[src/rtl/pt_osc_pkg.sv]
// Shared types and default sizing for the oscillator / pulse-width measurement blocks.
package pt_osc_pkg;

  typedef enum logic [1:0] {
    IDLE      = 2'd0,
    MEAS_HIGH = 2'd1,
    MEAS_LOW  = 2'd2
  } meas_state_e;

  localparam int unsigned DEF_WIDTH   = 16;
  localparam int unsigned DEF_TIMEOUT = 32'h0000_FFFF;

endpackage

[src/rtl/sync_edge_detect.sv]
// Purpose: 2-flop synchronizer for an async level plus a previous-value register for edge detection.
// Latency: level/rise/fall reflect SIG_IN two INPUT_CLK edges after it is first sampled.
// Backpressure: none; free-running, outputs are valid every cycle.
module sync_edge_detect (
  input  logic INPUT_CLK,
  input  logic RST,
  input  logic SIG_IN,
  output logic level,
  output logic rise,
  output logic fall
);

  logic sync_q1;
  logic sync_q2;
  logic prev_q;

  always_ff @(posedge INPUT_CLK or negedge RST) begin
    if (!RST) begin
      sync_q1 <= 1'b0;
      sync_q2 <= 1'b0;
      prev_q  <= 1'b0;
    end else begin
      sync_q1 <= SIG_IN;
      sync_q2 <= sync_q1;
      prev_q  <= sync_q2;
    end
  end

  assign level = sync_q2;
  assign rise  = sync_q2 & ~prev_q;
  assign fall  = ~sync_q2 & prev_q;

endmodule

[src/rtl/pulse_width_meter.sv]
// Purpose: measures high/low phase lengths and period of an async square wave in INPUT_CLK cycles.
// Latency: results and the VALID pulse appear one cycle after the closing rise is detected.
// Backpressure: none; VALID is a one-cycle strobe and results hold until the next full period.
module pulse_width_meter
  import pt_osc_pkg::*;
#(
  parameter int unsigned WIDTH   = DEF_WIDTH,
  parameter int unsigned TIMEOUT = DEF_TIMEOUT
) (
  input  logic             INPUT_CLK,
  input  logic             RST,
  input  logic             EN,
  input  logic             SIG_IN,
  output logic [WIDTH-1:0] HIGH_WIDTH,
  output logic [WIDTH-1:0] LOW_WIDTH,
  output logic [WIDTH-1:0] PERIOD,
  output logic             VALID,
  output logic             STALLED
);

  localparam logic [WIDTH-1:0] CNT_MAX = '1;
  localparam logic [WIDTH-1:0] CNT_ONE = WIDTH'(1);
  localparam logic [WIDTH-1:0] TO_LIM  = WIDTH'(TIMEOUT);

  meas_state_e      state_q;
  meas_state_e      state_nxt;
  logic [WIDTH-1:0] high_cnt_q;
  logic [WIDTH-1:0] low_cnt_q;
  logic [WIDTH:0]   period_sum;
  logic [WIDTH-1:0] period_sat;
  logic             sig_lvl;
  logic             rise;
  logic             fall;
  logic             hi_to;
  logic             lo_to;

  logic hi_load1, hi_inc, lo_load1, lo_inc, cnt_clr;
  logic meas_ld, stall_set, stall_clr;

  sync_edge_detect u_sync (
    .INPUT_CLK (INPUT_CLK),
    .RST       (RST),
    .SIG_IN    (SIG_IN),
    .level     (sig_lvl),
    .rise      (rise),
    .fall      (fall)
  );

  assign hi_to      = (high_cnt_q >= TO_LIM);
  assign lo_to      = (low_cnt_q >= TO_LIM);
  assign period_sum = {1'b0, high_cnt_q} + {1'b0, low_cnt_q};
  assign period_sat = period_sum[WIDTH] ? CNT_MAX : period_sum[WIDTH-1:0];

  always_ff @(posedge INPUT_CLK or negedge RST) begin
    if (!RST) state_q <= IDLE;
    else      state_q <= state_nxt;
  end

  // An edge always wins over a timeout landing in the same cycle.
  always_comb begin
    state_nxt = state_q;
    if (!EN) begin
      state_nxt = IDLE;
    end else begin
      case (state_q)
        IDLE:      if (rise) state_nxt = MEAS_HIGH;
        MEAS_HIGH: if (fall) state_nxt = MEAS_LOW;
                   else if (hi_to) state_nxt = IDLE;
        MEAS_LOW:  if (rise) state_nxt = MEAS_HIGH;
                   else if (lo_to) state_nxt = IDLE;
        default:   state_nxt = IDLE;
      endcase
    end
  end

  always_comb begin
    hi_load1  = 1'b0;
    hi_inc    = 1'b0;
    lo_load1  = 1'b0;
    lo_inc    = 1'b0;
    cnt_clr   = 1'b0;
    meas_ld   = 1'b0;
    stall_set = 1'b0;
    stall_clr = 1'b0;
    if (!EN) begin
      cnt_clr = 1'b1;
    end else begin
      case (state_q)
        IDLE: begin
          if (rise) begin
            hi_load1  = 1'b1;
            stall_clr = 1'b1;
          end
        end
        MEAS_HIGH: begin
          if (fall) begin
            lo_load1 = 1'b1;
          end else if (hi_to) begin
            stall_set = 1'b1;
            cnt_clr   = 1'b1;
          end else begin
            hi_inc = 1'b1;
          end
        end
        MEAS_LOW: begin
          if (rise) begin
            meas_ld   = 1'b1;
            hi_load1  = 1'b1;
            stall_clr = 1'b1;
          end else if (lo_to) begin
            stall_set = 1'b1;
            cnt_clr   = 1'b1;
          end else begin
            lo_inc = 1'b1;
          end
        end
        default: cnt_clr = 1'b1;
      endcase
    end
  end

  always_ff @(posedge INPUT_CLK or negedge RST) begin
    if (!RST) begin
      high_cnt_q <= '0;
      low_cnt_q  <= '0;
      HIGH_WIDTH <= '0;
      LOW_WIDTH  <= '0;
      PERIOD     <= '0;
      VALID      <= 1'b0;
      STALLED    <= 1'b0;
    end else begin
      if (cnt_clr) begin
        high_cnt_q <= '0;
        low_cnt_q  <= '0;
      end else begin
        if (hi_load1)    high_cnt_q <= CNT_ONE;
        else if (hi_inc) high_cnt_q <= (high_cnt_q == CNT_MAX) ? CNT_MAX : high_cnt_q + CNT_ONE;
        if (lo_load1)    low_cnt_q  <= CNT_ONE;
        else if (lo_inc) low_cnt_q  <= (low_cnt_q == CNT_MAX) ? CNT_MAX : low_cnt_q + CNT_ONE;
      end
      VALID <= meas_ld;
      if (meas_ld) begin
        HIGH_WIDTH <= high_cnt_q;
        LOW_WIDTH  <= low_cnt_q;
        PERIOD     <= period_sat;
      end
      if (stall_set)      STALLED <= 1'b1;
      else if (stall_clr) STALLED <= 1'b0;
    end
  end

  // While measuring, the synchronized level must match the phase unless the closing edge is present.
  a_high_level: assert property (@(posedge INPUT_CLK) disable iff (!RST)
    (state_q == MEAS_HIGH && !fall) |-> sig_lvl);
  a_low_level: assert property (@(posedge INPUT_CLK) disable iff (!RST)
    (state_q == MEAS_LOW && !rise) |-> !sig_lvl);

endmodule

[config.mk]
export PLATFORM = ihp-sg13g2
export DESIGN_NAME = pulse_width_meter
export DESIGN_NICKNAME = d
export VERILOG_FILES = /design/src/rtl/pt_osc_pkg.sv /design/src/rtl/sync_edge_detect.sv /design/src/rtl/pulse_width_meter.sv
export SDC_FILE = /design/constraint.sdc
export NUM_CORES = 1
export LEC_CHECK = 0
export BUFFER_PORTS_ARGS = -buffer_cell sg13g2_buf_4
export CORE_ASPECT_RATIO = 1.75
export CORE_MARGIN = 20
export CORE_UTILIZATION = 30
export CTS_CLUSTER_DIAMETER = 30
export CTS_CLUSTER_SIZE = 6
export DETAILED_ROUTE_END_ITERATION = 12
export PLACE_DENSITY_LB_ADDON = 0.2
export RECOVER_POWER = 25
export SYNTH_ARGS = -nofsm -noshare
export SYNTH_HDL_FRONTEND = slang
export SYNTH_SLANG_ARGS = --single-unit
[constraint.sdc]
create_clock -name INPUT_CLK -period 2.48 [get_ports INPUT_CLK]
set_clock_uncertainty 0.05 [all_clocks]
set_input_delay 0.372 -clock INPUT_CLK [delete_from_list [all_inputs] [get_ports INPUT_CLK]]
set_output_delay 0.372 -clock INPUT_CLK [all_outputs]
set_load 0.02 [all_outputs]
# Word level (Yosys, flattened, before mapping)
# Cells that the tools add are included.
classes:
  n_lt_le_gt_ge: 2
  n_reduce_logical: 6
  bitwise_logic: 4
  add_sub_neg: 3
  eq_ne: 7
  muxes: 42
ops:
  columns: ["operator", "count"]
  rows:
  - ["$mux W16", 9]
  - ["$add A16 B1 Y16 const B", 2]
  - ["$eq A16 B16 Y1 const B", 2]
  - ["$ge A16 B16 Y1 const B", 2]
  - ["$mux W1", 24]
  - ["$add A16 B16 Y17", 1]
  - ["$mux W2", 6]
  - ["$ne A4 B4 Y1 const B", 2]
  - ["$pmux W2 S3", 1]
  - ["$reduce_bool A3 Y1", 2]
  - ["$ne A3 B3 Y1 const B", 1]
  - ["$pmux W1 S3", 1]
  - ["$reduce_and A3 Y1", 1]
  - ["$and A1 B1 Y1", 2]
  - ["$eq A2 B1 Y1 const B", 1]
  - ["$eq A2 B2 Y1 const B", 1]
  - ["$logic_not A2 Y1", 1]
  - ["$not A1 Y1", 2]
  - ["$pmux W1 S2", 1]
  - ["$reduce_bool A2 Y1", 1]
  - ["$reduce_or A2 Y1", 1]
totals:
  regBits: 87
  word_cells: 75
  input_bits: 4
  out_inout_bits: 50

# Logic depth before layout (Yosys ltp)
# Gate-level depths: netlist (run 1).
logic_depth:
  ltp_word: 8
  ltp_mapped: 11
  ltp_nobuf: 9

# By module
# Synthesis (run 1) repeated with hierarchy kept, for this count alone.
hier_totals:
  cells_unflattened: 488
  hier_area_um2: 8534.8
modules_own_cells:
  columns: ["module", "area_per_inst_um2", "n_inst", "cells_per_inst", "seq_area_each_um2"]
  rows:
  - ["pulse_width_meter", 8369.7, 1, 483, 4115.1]
  - ["sync_edge_detect", 165.1, 1, 5, 147.0]

# Worst setup path before layout (run 1)
# Ideal clock, no wire load.
synth_path:
  kind: "register -> register"
  startpoint: "reg low_cnt_q[1]"
  endpoint: "reg low_cnt_q[9]"
  t_required_ns: 2.311
  slack_ns: 1.009
  setup_time_ns: 0.119
  path_buffers: 3
  period_less_slack_ns: 1.471
  path_stages_with_launch: 12
  t_arrival_ns: 1.302
  cell_sequence: "dfrbpq_1 -> buf_4 -> and2_1 -> and4_2 -> nand3_1 -> nor4_1 -> a21o_1 -> or3_1 -> nand2b_1 -> buf_2 -> buf_4 -> nor2_1"
synth_between:
  elab_chain_cells: 6
  word_cells_on_any_way: 16
  classes_between: "add/sub: 1; order compare: 1; eq/ne: 1; mux: 12; reduce/logical: 1"
synth_lines:
  columns: ["element", "line", "rtl"]
  rows:
  - ["from (decl)", "pulse_width_meter.sv:28", "logic [WIDTH-1:0] low_cnt_q;"]
  - ["from (signal assigned)", "pulse_width_meter.sv:139", "else if (lo_inc) low_cnt_q <= (low_cnt_q == CNT_MAX) ? CNT_MAX : low_cnt_q + CNT_ONE;"]
  - ["$ge A16 B16 Y1", "pulse_width_meter.sv:50", "assign lo_to = (low_cnt_q >= TO_LIM);"]
  - ["$mux W1", "pulse_width_meter.sv:110", "end else if (lo_to) begin"]
  - ["$mux W1", "pulse_width_meter.sv:106", "if (rise) begin"]
  - ["$pmux W1 S3 or $mux W1 (tied branches)", "pulse_width_meter.sv:88", "case (state_q)"]
  - ["$mux W1", "pulse_width_meter.sv:85", "if (!EN) begin"]
  - ["$reduce_bool A3 Y1 (no source line) or $mux W16 (tied branches)", null, null]
# Several ways; a longest one is shown, not always the timed one. The select of a mux whose other input is x is not followed.
# A chain may end at the register's enable or synchronous reset.

# Worst setup path after layout (run 1)
layout_path:
  startpoint: "reg high_cnt_q[1]"
  endpoint: "reg PERIOD[13]"
layout_between:
  elab_chain_cells: 2
layout_lines:
  columns: ["element", "line", "rtl"]
  rows:
  - ["from (decl)", "pulse_width_meter.sv:27", "logic [WIDTH-1:0] high_cnt_q;"]
  - ["from (signal assigned)", "pulse_width_meter.sv:137", "else if (hi_inc) high_cnt_q <= (high_cnt_q == CNT_MAX) ? CNT_MAX : high_cnt_q + CNT_ONE;"]
  - ["$add A16 B16 Y17", "pulse_width_meter.sv:51", "assign period_sum = {1'b0, high_cnt_q} + {1'b0, low_cnt_q};"]
  - ["$mux W16", "pulse_width_meter.sv:52", "assign period_sat = period_sum[WIDTH] ? CNT_MAX : period_sum[WIDTH-1:0];"]
  - ["to (signal assigned)", "pulse_width_meter.sv:145", "PERIOD <= period_sat;"]
  - ["to (decl)", "pulse_width_meter.sv:16", "output logic [WIDTH-1:0] PERIOD,"]
# No other way between the ends.

==> metrics.log, run 1 <==
INFO  metric status = finished, violations left
INFO  metric violated_checks = max-fanout violations
INFO  metric vias = 3438
INFO  metric p_total = 3.76 mW
INFO  metric data_arrival_at_the_endpoint_of_the_critical_path = 2130 ps
INFO  metric post_synth_instance_area = 0.00839 mm2
INFO  metric die_width = 166 um
INFO  metric fill_cells = 1715
INFO  metric tightestPinTransition = 485 ps
INFO  metric cts_max_path_buffers = 2
INFO  metric ys.flop_type = sg13g2_dfrbpq_1
INFO  metric n_antenna_cell = 0
INFO  metric fin_crit_sh = 0.806
INFO  metric netlist_instances = 490
INFO  metric clk_transition_reported_paths = 30 ps
INFO  metric global_route_wire_length_before_repair = 24900 um
INFO  metric final_period_minus_worst_setup_slack = 2000 ps
INFO  metric hpwl_reported_at_the_end_of_detailed_placement = 12600 um
INFO  metric synth.avg_cell_area = 17.1 um2
INFO  metric power_per_cell_area = 387 mW/mm2
INFO  metric yosys_warnings = 1
INFO  metric final_max_slew_viol_count = 0
INFO  metric clock_tree_from_tritoncts = built
INFO  metric synth.yosys.seq_area_share = 0.508
INFO  metric viasPerCell = 6.08
INFO  metric placed_cells = 539
INFO  metric area.growth.synth_to_final = 15.7%
INFO  metric io_buffer_count = 53
INFO  metric hold_path_class = flop to flop
INFO  metric share_of_layout_cells_above_drive_strength_1 = 0.140
INFO  metric cts_hold_buffers = 0
INFO  metric fp.dieH = 261 um
INFO  metric main_combinational_cell_family_by_area_after_synthesis = simple AND/OR/NAND/NOR gates
INFO  metric max-vdd-ir-drop = 9.96 mV
INFO  metric num-nets-final = 562
INFO  metric floorplan.initialDensity = 0.309
INFO  metric synth.distinct_cells = 35
INFO  metric area.sequential = 0.00426 mm2
INFO  metric area_of_the_multi_input_gates = 0.00343 mm2
INFO  metric crit_chain = buf_1 -> a21oi_1 -> nor2b_1 -> o21ai_1 -> a21oi_2 -> a221oi_1 -> o21ai_1 -> nand2_2 -> buf_1 -> nand3b_1 -> a21o_1
INFO  metric setup.worst_path.start_class = flop
INFO  metric pin_count_of_the_biggest_net_entering_global_routing = 17
INFO  metric wl_per_cell = 28.0 um
INFO  metric io_pins = 54
INFO  metric wirelength = 15800 um
INFO  metric p_leak = 1150 nW
INFO  metric antenna_violating_nets_post_route = 0
INFO  metric synth_compound_gate_area_share = 0.0931
INFO  metric post-cts-setup-buffer-count = 0
INFO  metric path_class = flop to flop
INFO  metric wp_data_required = 2610 ps
INFO  metric rsz0062_at_grt = false
INFO  metric critical_path.slowest_cell = sg13g2_a221oi_1
INFO  metric grt.total_usage = 0.0519
INFO  metric root_buffer = sg13g2_buf_8
INFO  metric clock_sink_count = 87
INFO  metric htree_levels = 4
INFO  metric maxClockFrequency = 0.500 GHz
INFO  metric cts_made_buffers = 17
INFO  metric muxShareOfSynthArea = 0.0435
INFO  metric maxSlewHeadroom = 0.806
INFO  metric setup_violations = 0
INFO  metric setup_total_negative_slack = 0 ps
INFO  metric cts_resized = 0
INFO  metric post_synthesis_net_count = 494
INFO  metric synth_xor_area_frac = 0.0882
INFO  metric timing.critical_path.slowest_cell_delay = 330 ps
INFO  metric gp_congestion = 0.523
INFO  metric drt_iter0_markers = 182
INFO  metric fanout_violations = 1
INFO  metric antenna_found_initial = 0
INFO  metric drv_cap = 0
INFO  metric detail_route.drc_violations = 0
INFO  metric die-area = 0.0435 mm2
INFO  metric grt-ovfl-total = 0
INFO  metric layout.cells.non_filler = 565
INFO  metric clkLatencyLatePin = 300 ps
INFO  metric rows = 57
INFO  metric yosys.area_share.simple = 0.184
INFO  metric setup.worst_path.end_class = flop
INFO  metric num_tap_cells = 0
INFO  metric yosys_register_bits = 87
INFO  metric hold_violations = 0
INFO  metric grt_pass1_vias = 3568
INFO  metric firstDrtPassIters = 4
INFO  metric critical_path_peak_fanout = 7
INFO  metric core_area = 0.0272 mm2
## routing by layer
layer / vias to the layer above / track usage / routed length [um]
Metal1: 1828 / - / -
Metal3: 39 / 0.0743 / 6500
Metal5: - / 0 / 0
Metal4: 0 / 0 / 266
Metal2: 1571 / 0.141 / 9050
## kinds of logic after synthesis
group                  Yosys count
AO/OA/AOI/OAI                   76
buffers and inverters           76
AND/OR/NAND/NOR                180
XOR/XNOR                        51
flip-flops                      87
multiplexers                    20
## worst paths after layout
kind,startpoint,to,slack [ps],cells past startpoint
worst max register to register,high_cnt_q[1],PERIOD[13],480,11
min in group asynchronous,RST,LOW_WIDTH[4],490,2
worst max-delay path,high_cnt_q[1],PERIOD[13],480,11
worst min-delay path,u_sync.sync_q1,u_sync.level,140,0
worst min register to register,u_sync.sync_q1,u_sync.level,140,0
max in group asynchronous,RST,LOW_WIDTH[11],1570,3
## per-stage QoR
| step | area (um2) | hold slack [ps] | utilization | setup slack, ps |
|---|---|---|---|---|
| 4_1_cts | 9720 | 95.6 | 0.357 | 487 |
| 6_report | 9710 | 143 | 0.357 | 480 |
| 3_5_place_dp | 8920 | 134 | 0.328 | 482 |
| 5_1_grt | 9710 | 148 | 0.357 | 255 |
| 3_3_place_gp | 8920 | 138 | 0.328 | 581 |
| 2_1_floorplan | 8390 | 134 | - | 1010 |
## flip-flops by register name (all words and copies together) (netlist names), 2 cells and up
register and cells:
state_q 2, PERIOD 16, low_cnt_q 16, LOW_WIDTH 16
high_cnt_q 16, HIGH_WIDTH 16
## cell usage in the layout (no fill, tap or decap), types with 5 or more instances in the layout
master	Yosys	routed
sg13g2_a21oi_1	18	18
sg13g2_nor3_1	9	9
sg13g2_nor2b_1	8	8
sg13g2_buf_16	0	16
sg13g2_xnor2_1	39	39
sg13g2_nand4_1	8	8
sg13g2_and2_1	9	9
sg13g2_o21ai_1	26	26
sg13g2_mux2_1	19	19
sg13g2_buf_4	8	51
sg13g2_inv_1	34	43
sg13g2_or2_1	5	5
sg13g2_nand2b_1	10	10
sg13g2_buf_1	11	38
sg13g2_a21o_1	9	9
sg13g2_nor4_1	8	8
sg13g2_xor2_1	12	12
sg13g2_nor2_1	55	55
sg13g2_a22oi_1	18	18
sg13g2_dfrbpq_1	87	87
sg13g2_nand3_1	13	13
sg13g2_nand2_1	41	41
## critical path: cells and delay by family (launching register included)
| family | cells | cell delay [ps] |
|---|---|---|
| AO/OA/AOI/OAI | 6 | 1040 |
| AND/OR/NAND/NOR | 3 | 270 |
| buffers and inverters | 2 | 320 |
| flip-flops | 1 | 200 |
## power breakdown
group	switching, mW	internal (mW)
registers	0.0381	2.02
clock network	0.452	0.976
logic	0.138	0.130
## final cells by class
| type | instances | area share |
|---|---|---|
| inverter | 35 | 0.0198 |
| clock buffer | 17 | 0.0772 |
| sequential | 87 | 0.439 |
| multi-input combinational | 327 | 0.353 |
| clock inverter | 9 | 0.00504 |
| timing repair buffer | 90 | 0.106 |
## synth_stat cells (all sizes together) (10+ instances only)
cell type | n | area (um2)
dfrbpq | 87 | 4260
nor2 | 56 | 410
nand2 | 44 | 330
buf | 41 | 512
xnor2 | 39 | 566
inv | 35 | 192
o21ai | 26 | 236
a21oi | 21 | 207
mux2 | 20 | 365
a22oi | 18 | 195
nand3 | 13 | 118
xor2 | 12 | 174
nand2b | 10 | 90.7
nor3 | 10 | 98.0
Power figures use the tool's default switching activity.
==> inputs of run 2 (changes only) <==
- clock period: 2.48 -> 1.7 ns (I/O delays scaled with it)
==> metrics.log, run 2 (synthesis results as in run 1) <==
INFO  metric setup_ws = 128 ps (-352 ps)
INFO  metric hold-path-endpoint = STALLED
INFO  metric rsz0062_at_grt = false
INFO  metric n_antenna_cell = 0 (unchanged)
INFO  metric maxSlewHeadroom = 0.885 (+0.0789)
INFO  metric p_leak = 1120 nW (-2.6%)
INFO  metric fill_cells = 1735 (+1.2%)
INFO  metric fin_crit_sh = 0.925 (+0.118)
INFO  metric area.growth.synth_to_final = 21.2%
INFO  metric final_period_minus_worst_setup_slack = 1570 ps (-428 ps)
INFO  metric hpwl_reported_at_the_end_of_detailed_placement = 13500 um (+7.4%)
INFO  metric crit_chain = buf_1 -> and4_2 -> nand3_1 -> nor4_1 -> a21o_1 -> or3_1 -> nand2b_1 -> buf_1 -> nor2_1
INFO  metric wl_per_cell = 26.9 um (-3.9%)
INFO  metric buffering_stage_count_on_the_worst_path_with_inverters_included = 2 (unchanged)
INFO  metric dpl_cell_area = 0.00934 mm2 (+4.7%)
INFO  metric rows = 57 (unchanged)
INFO  metric power_per_cell_area = 540 mW/mm2 (+40%)
INFO  metric layout.core_utilization = 0.374 (+0.0170)
INFO  metric hold_violations = 0 (unchanged)
INFO  metric hp-start = EN
INFO  metric pin_count_of_the_biggest_net_entering_global_routing = 17 (unchanged)
INFO  metric hold_path_class = input port to flop
INFO  metric clock_tree_from_tritoncts = built
INFO  metric p_total = 5.50 mW (+46%)
INFO  metric setup_violations = 0 (unchanged)
INFO  metric critical_path_peak_fanout = 4 (-3)
INFO  metric wirelength = 16600 um (+5.0%)
INFO  metric placed_cells = 587 (+8.9%)
INFO  metric setup.worst_path.start_class = flop
INFO  metric share_of_layout_cells_above_drive_strength_1 = 0.147 (+0.00766)
INFO  metric vias = 3639 (+5.8%)
INFO  metric fp.dieH = 261 um (unchanged)
INFO  metric gp_congestion = 0.521 (-0.46%)
INFO  metric antenna_found_initial = 0 (unchanged)
INFO  metric drt_iter0_markers = 166 (-8.8%)
INFO  metric crit_top_cell = sg13g2_buf_1
INFO  metric cts_made_buffers = 17 (unchanged)
INFO  metric path_class = flop to flop
INFO  metric io_pins = 54 (unchanged)
INFO  metric timing.critical_path.slowest_cell_delay = 250 ps (-80 ps)
INFO  metric antenna_violating_nets_post_route = 0 (unchanged)
INFO  metric layout.cells.non_filler = 617 (+9.2%)
INFO  metric htree_levels = 4 (unchanged)
INFO  metric critPathTopFamily = simple AND/OR/NAND/NOR gates
INFO  metric grt_pass1_vias = 3794 (+6.3%)
INFO  metric core_area = 0.0272 mm2 (unchanged)
INFO  metric hold_slack = 107 ps (-36.5 ps)
INFO  metric clkLatencyLatePin = 300 ps (about the same)
INFO  metric die_width = 166 um (unchanged)
INFO  metric io_buffer_count = 53 (unchanged)
INFO  metric clock_sink_count = 87 (unchanged)
INFO  metric die-area = 0.0435 mm2 (unchanged)
INFO  metric drv_cap = 0 (unchanged)
INFO  metric wp_data_required = 1830 ps (-780 ps)
INFO  metric setup.worst_path.end_class = flop
INFO  metric setup_total_negative_slack = 0 ps (unchanged)
INFO  metric max-vdd-ir-drop = 44.7 mV (+350%)
INFO  metric hold_depth = 3 (+3)
INFO  metric maxClockFrequency = 0.636 GHz (+27%)
INFO  metric ff2ff_path_depth = 9 (-2)
INFO  metric clk_transition_reported_paths = 30 ps (about the same)
INFO  metric viasPerCell = 5.90 (-3.1%)
INFO  metric detail_route.drc_violations = 0 (unchanged)
INFO  metric final_cell_mix = sg13g2_dfrbpq_1 (86), sg13g2_buf_1 (80), sg13g2_nor2_1 (55), sg13g2_buf_4 (52), sg13g2_inv_1 (43)
INFO  metric layout.cells.most_common = sg13g2_dfrbpq_1
INFO  metric floorplan.initialDensity = 0.309 (unchanged)
INFO  metric final_non_filler_cell_area = 0.0102 mm2 (+4.8%)
INFO  metric data_arrival_at_the_endpoint_of_the_critical_path = 1700 ps (-430 ps)
INFO  metric fanout_violations = 1 (unchanged)
INFO  metric worst_slack_placed = 32.8 ps (-449 ps)
INFO  metric status = finished, violations left
INFO  metric violated_checks = max-fanout violations
INFO  metric tightestPinTransition = 287 ps (-198 ps)
INFO  metric num_tap_cells = 0 (unchanged)
INFO  metric root_buffer = sg13g2_buf_8
INFO  metric grt-ovfl-total = 0 (unchanged)
INFO  metric reg2reg_to = low_cnt_q[4]
INFO  metric final_max_slew_viol_count = 0 (unchanged)
INFO  metric critical_path.slowest_cell = sg13g2_dfrbpq_1
INFO  metric cts_max_path_buffers = 2 (unchanged)
INFO  metric num-nets-final = 614 (+9.3%)
INFO  metric grt.total_usage = 0.0534 (+0.00153)
INFO  metric r2r-start = low_cnt_q[3]
INFO  metric global_route_wire_length_before_repair = 25800 um (+3.5%)
INFO  metric firstDrtPassIters = 4 (unchanged)
INFO  metric regToRegSetupSlack = 130 ps (-350 ps)
-- run 2: repair_timing --
action / 4_1_cts / 5_1_grt
hold buffers: 1 / 0
setup endpoints to repair: 0 / 10
setup buffers: 0 / 3
resized for setup: 0 / 3
endpoints found under the hold margin: 1 / 0
-- run 2: layout make-up --
| cell class | instances | area (um2) | area share |
|---|---|---|---|
| flip-flops and latches | 87 | 4260 | 0.419 |
| clock inverters | 9 | 49.0 | 0.00482 |
| inverters | 35 | 192 | 0.0189 |
| clock buffers | 17 | 749 | 0.0737 |
| multi-input cells | 327 | 3440 | 0.338 |
| repair buffers | 142 | 1480 | 0.146 |
-- run 2: metal layers --
metal   up-vias  global-route usage  wire [um]
Metal5        -                   0          3
Metal2     1643               0.145       9590
Metal1     1937                   -          -
Metal3       57              0.0763       6710
Metal4        2                   0        300
-- run 2: tightest hold or removal path, cell delays in order --
cell,delay (ps)
sg13g2_buf_4,60
sg13g2_a22oi_1,60
sg13g2_inv_1,40
-- run 2: power breakdown --
| group | total [mW] | internal, mW | switching, mW |
|---|---|---|---|
| clock | 2.08 | 1.42 | 0.652 |
| combinational | 0.413 | 0.201 | 0.211 |
| sequential | 3.01 | 2.95 | 0.0525 |
-- run 2: how the worst max path moves through the flow --
stage	start	to	slack, ps	depth (start not counted)
final	low_cnt_q[3]	low_cnt_q[4]	130	9
after global routing	high_cnt_q[13]	low_cnt_q[2]	10	8
after CTS	low_cnt_q[2]	high_cnt_q[5]	80	9
after detailed placement	EN	PERIOD[0]	30	10
after global placement	EN	PERIOD[14]	20	10
after floorplan	low_cnt_q[1]	low_cnt_q[9]	230	11
==> inputs of run 3 (changes only) <==
- REMOVE_ABC_BUFFERS: default -> 1
==> metrics.log, run 3 (synthesis results as in run 1) <==
INFO  metric status = finished, violations left
INFO  metric violated_checks = max-fanout violations
INFO  metric reg2reg_to = high_cnt_q[15]
INFO  metric htree_levels = 4 (unchanged)
INFO  metric grt.total_usage = 0.0525 (-0.000856)
INFO  metric cts_made_buffers = 17 (unchanged)
INFO  metric wl_per_cell = 26.1 um (-2.8%)
INFO  metric setup_violations = 0 (unchanged)
INFO  metric hold_path_class = input port to flop
INFO  metric final_period_minus_worst_setup_slack = 1550 ps (-25.2 ps)
INFO  metric pin_count_of_the_biggest_net_entering_global_routing = 17 (unchanged)
INFO  metric grtUsagemetal3 = 0.0742 (-0.00206)
INFO  metric clock_sink_count = 87 (unchanged)
INFO  metric io_buffer_count = 53 (unchanged)
INFO  metric fin_crit_sh = 0.910 (-0.0148)
INFO  metric grt_pass1_vias = 3758 (-0.95%)
INFO  metric drt_iter0_markers = 118 (-29%)
INFO  metric die_width = 166 um (unchanged)
INFO  metric rows = 57 (unchanged)
INFO  metric crit_chain = and2_1 -> and4_2 -> nand3_1 -> nor4_1 -> a21o_1 -> or3_1 -> nand2b_1 -> buf_4 -> nor2_1
INFO  metric hold_violations = 0 (unchanged)
INFO  metric r2r-start = low_cnt_q[1]
INFO  metric final_max_slew_viol_count = 0 (unchanged)
INFO  metric ff2ff_path_depth = 9 (unchanged)
INFO  metric cts_max_path_buffers = 2 (unchanged)
INFO  metric use_metal2 = 0.140 (-0.00568)
INFO  metric critical_path.slowest_cell = sg13g2_dfrbpq_2
INFO  metric num_tap_cells = 0 (unchanged)
INFO  metric busiest_layer = Metal2
INFO  metric drv_cap = 0 (unchanged)
INFO  metric critical_path_peak_fanout = 6 (+2)
INFO  metric dpl_cell_area = 0.00926 mm2 (-0.76%)
INFO  metric core_area = 0.0272 mm2 (unchanged)
INFO  metric grt-ovfl-total = 0 (unchanged)
INFO  metric fill_cells = 1778 (+2.5%)
INFO  metric io_pins = 54 (unchanged)
INFO  metric antenna_found_initial = 0 (unchanged)
INFO  metric detail_route.drc_violations = 0 (unchanged)
INFO  metric data_arrival_at_the_endpoint_of_the_critical_path = 1670 ps (-30 ps)
INFO  metric wp_data_required = 1830 ps (about the same)
INFO  metric antenna_violating_nets_post_route = 0 (unchanged)
INFO  metric hpwl_reported_at_the_end_of_detailed_placement = 12900 um (-4.3%)
INFO  metric tightestPinTransition = 244 ps (-43.5 ps)
INFO  metric num-nets-final = 617 (+0.49%)
INFO  metric clk_transition_reported_paths = 30 ps (about the same)
INFO  metric metal3_wirelength = 6410 um (-4.6%)
INFO  metric path_class = flop to flop
INFO  metric wirelength = 16200 um (-2.4%)
INFO  metric layout.core_utilization = 0.375 (+0.000868)
INFO  metric share_of_layout_cells_above_drive_strength_1 = 0.165 (+0.0170)
INFO  metric max-vdd-ir-drop = 11.5 mV (-74%)
INFO  metric hp-start = EN
INFO  metric fp.dieH = 261 um (unchanged)
INFO  metric firstDrtPassIters = 4 (unchanged)
INFO  metric final_cell_mix = sg13g2_dfrbpq_1 (79), sg13g2_buf_1 (79), sg13g2_nor2_1 (55), sg13g2_buf_4 (54), sg13g2_inv_1 (43)
INFO  metric gp_congestion = 0.514 (-1.4%)
INFO  metric regToRegSetupSlack = 150 ps (+30 ps)
INFO  metric timing.critical_path.slowest_cell_delay = 230 ps (-20 ps)
INFO  metric floorplan.initialDensity = 0.309 (unchanged)
INFO  metric p_total = 5.49 mW (about the same)
INFO  metric area.growth.synth_to_final = 21.5%
INFO  metric final_non_filler_cell_area = 0.0102 mm2 (+0.23%)
INFO  metric root_buffer = sg13g2_buf_8
INFO  metric clkLatencyLatePin = 300 ps (about the same)
INFO  metric hold-path-endpoint = STALLED
INFO  metric maxSlewHeadroom = 0.903 (+0.0173)
INFO  metric hold_depth = 3 (unchanged)
INFO  metric metal2_length = 9220 um (-3.8%)
INFO  metric fanout_violations = 1 (unchanged)
INFO  metric maxClockFrequency = 0.647 GHz (+1.6%)
INFO  metric grtUsagemetal4 = 0.00444 (+0.00444)
INFO  metric setup.worst_path.start_class = flop
INFO  metric global_route_wire_length_before_repair = 25400 um (-1.4%)
INFO  metric clock_tree_from_tritoncts = built
INFO  metric setup.worst_path.end_class = flop
INFO  metric rsz0062_at_grt = false
INFO  metric vias = 3666 (+0.74%)
INFO  metric p_leak = 1110 nW (-0.97%)
INFO  metric power_per_cell_area = 539 mW/mm2 (-0.29%)
INFO  metric metal4RoutedLength = 581 um (+94%)
INFO  metric n_antenna_cell = 0 (unchanged)
INFO  metric die-area = 0.0435 mm2 (unchanged)
INFO  metric viasPerCell = 5.91 (+0.25%)
## run 3: changes by cell type in the layout (fill, tap and decap cells not counted), sizes merged
cell,delta
buf,+3
## run 3: cell type report
type                    instances  area [um2]  area share
multi-input cells             327        3440       0.337
flip-flops and latches         87        4280       0.419
clock buffers                  17         749      0.0735
clock inverters                 9        49.0     0.00480
inverters                      35         192      0.0189
repair buffers                145        1490       0.146
## run 3: worst max path at each step
stage	startpoint	endpoint	slack [ps]	depth (start not counted)
5_1_grt	low_cnt_q[1]	high_cnt_q[15]	1	9
3_3_place_gp	low_cnt_q[1]	high_cnt_q[9]	80	9
3_5_place_dp	low_cnt_q[1]	high_cnt_q[5]	50	9
2_1_floorplan	EN	PERIOD[13]	-1100	8
4_1_cts	low_cnt_q[1]	high_cnt_q[15]	30	9
6_report	low_cnt_q[1]	high_cnt_q[15]	150	9
## run 3: what timing repair did
action / 4_1_cts / 5_1_grt
hold buffers: 1 / 0
endpoints found under the setup margin: 1 / 37
setup buffers: 2 / 10
endpoints found under the hold margin: 1 / 0
pin swaps: 1 / 9
resized for setup: 0 / 15
## run 3: through the flow
stage          setup WS [ps]  TNS [ps]  instances  hold WS [ps]
2_1_floorplan          -1100    -37910        449           134
3_3_place_gp            75.1         0        580           138
6_report                 154         0        620          99.2
5_1_grt                 1.39         0        620          65.1
3_5_place_dp            53.7         0        581           139
4_1_cts                 29.6         0        610          90.3
## run 3: worst max-delay path, delay by kind of cell (launching register included)
kind	cells	cell delay, ps
and+or+nand+nor	7	880
DFF	1	230
AOI/OAI and AO/OA	1	120
buffers and inverters	1	140
## run 3: power by group
group / internal [mW] / total (mW) / switching, mW
Combinational: 0.199 / 0.408 / 0.209
Sequential: 2.96 / 3.01 / 0.0532
Clock: 1.42 / 2.08 / 0.652
## run 3: layer usage
metal / vias to the layer above / share of wire
Metal2: 1639 / 0.57
Metal4: 2 / 0.036
Metal5: - / 0.00037
Metal3: 88 / 0.40
Metal1: 1937 / -
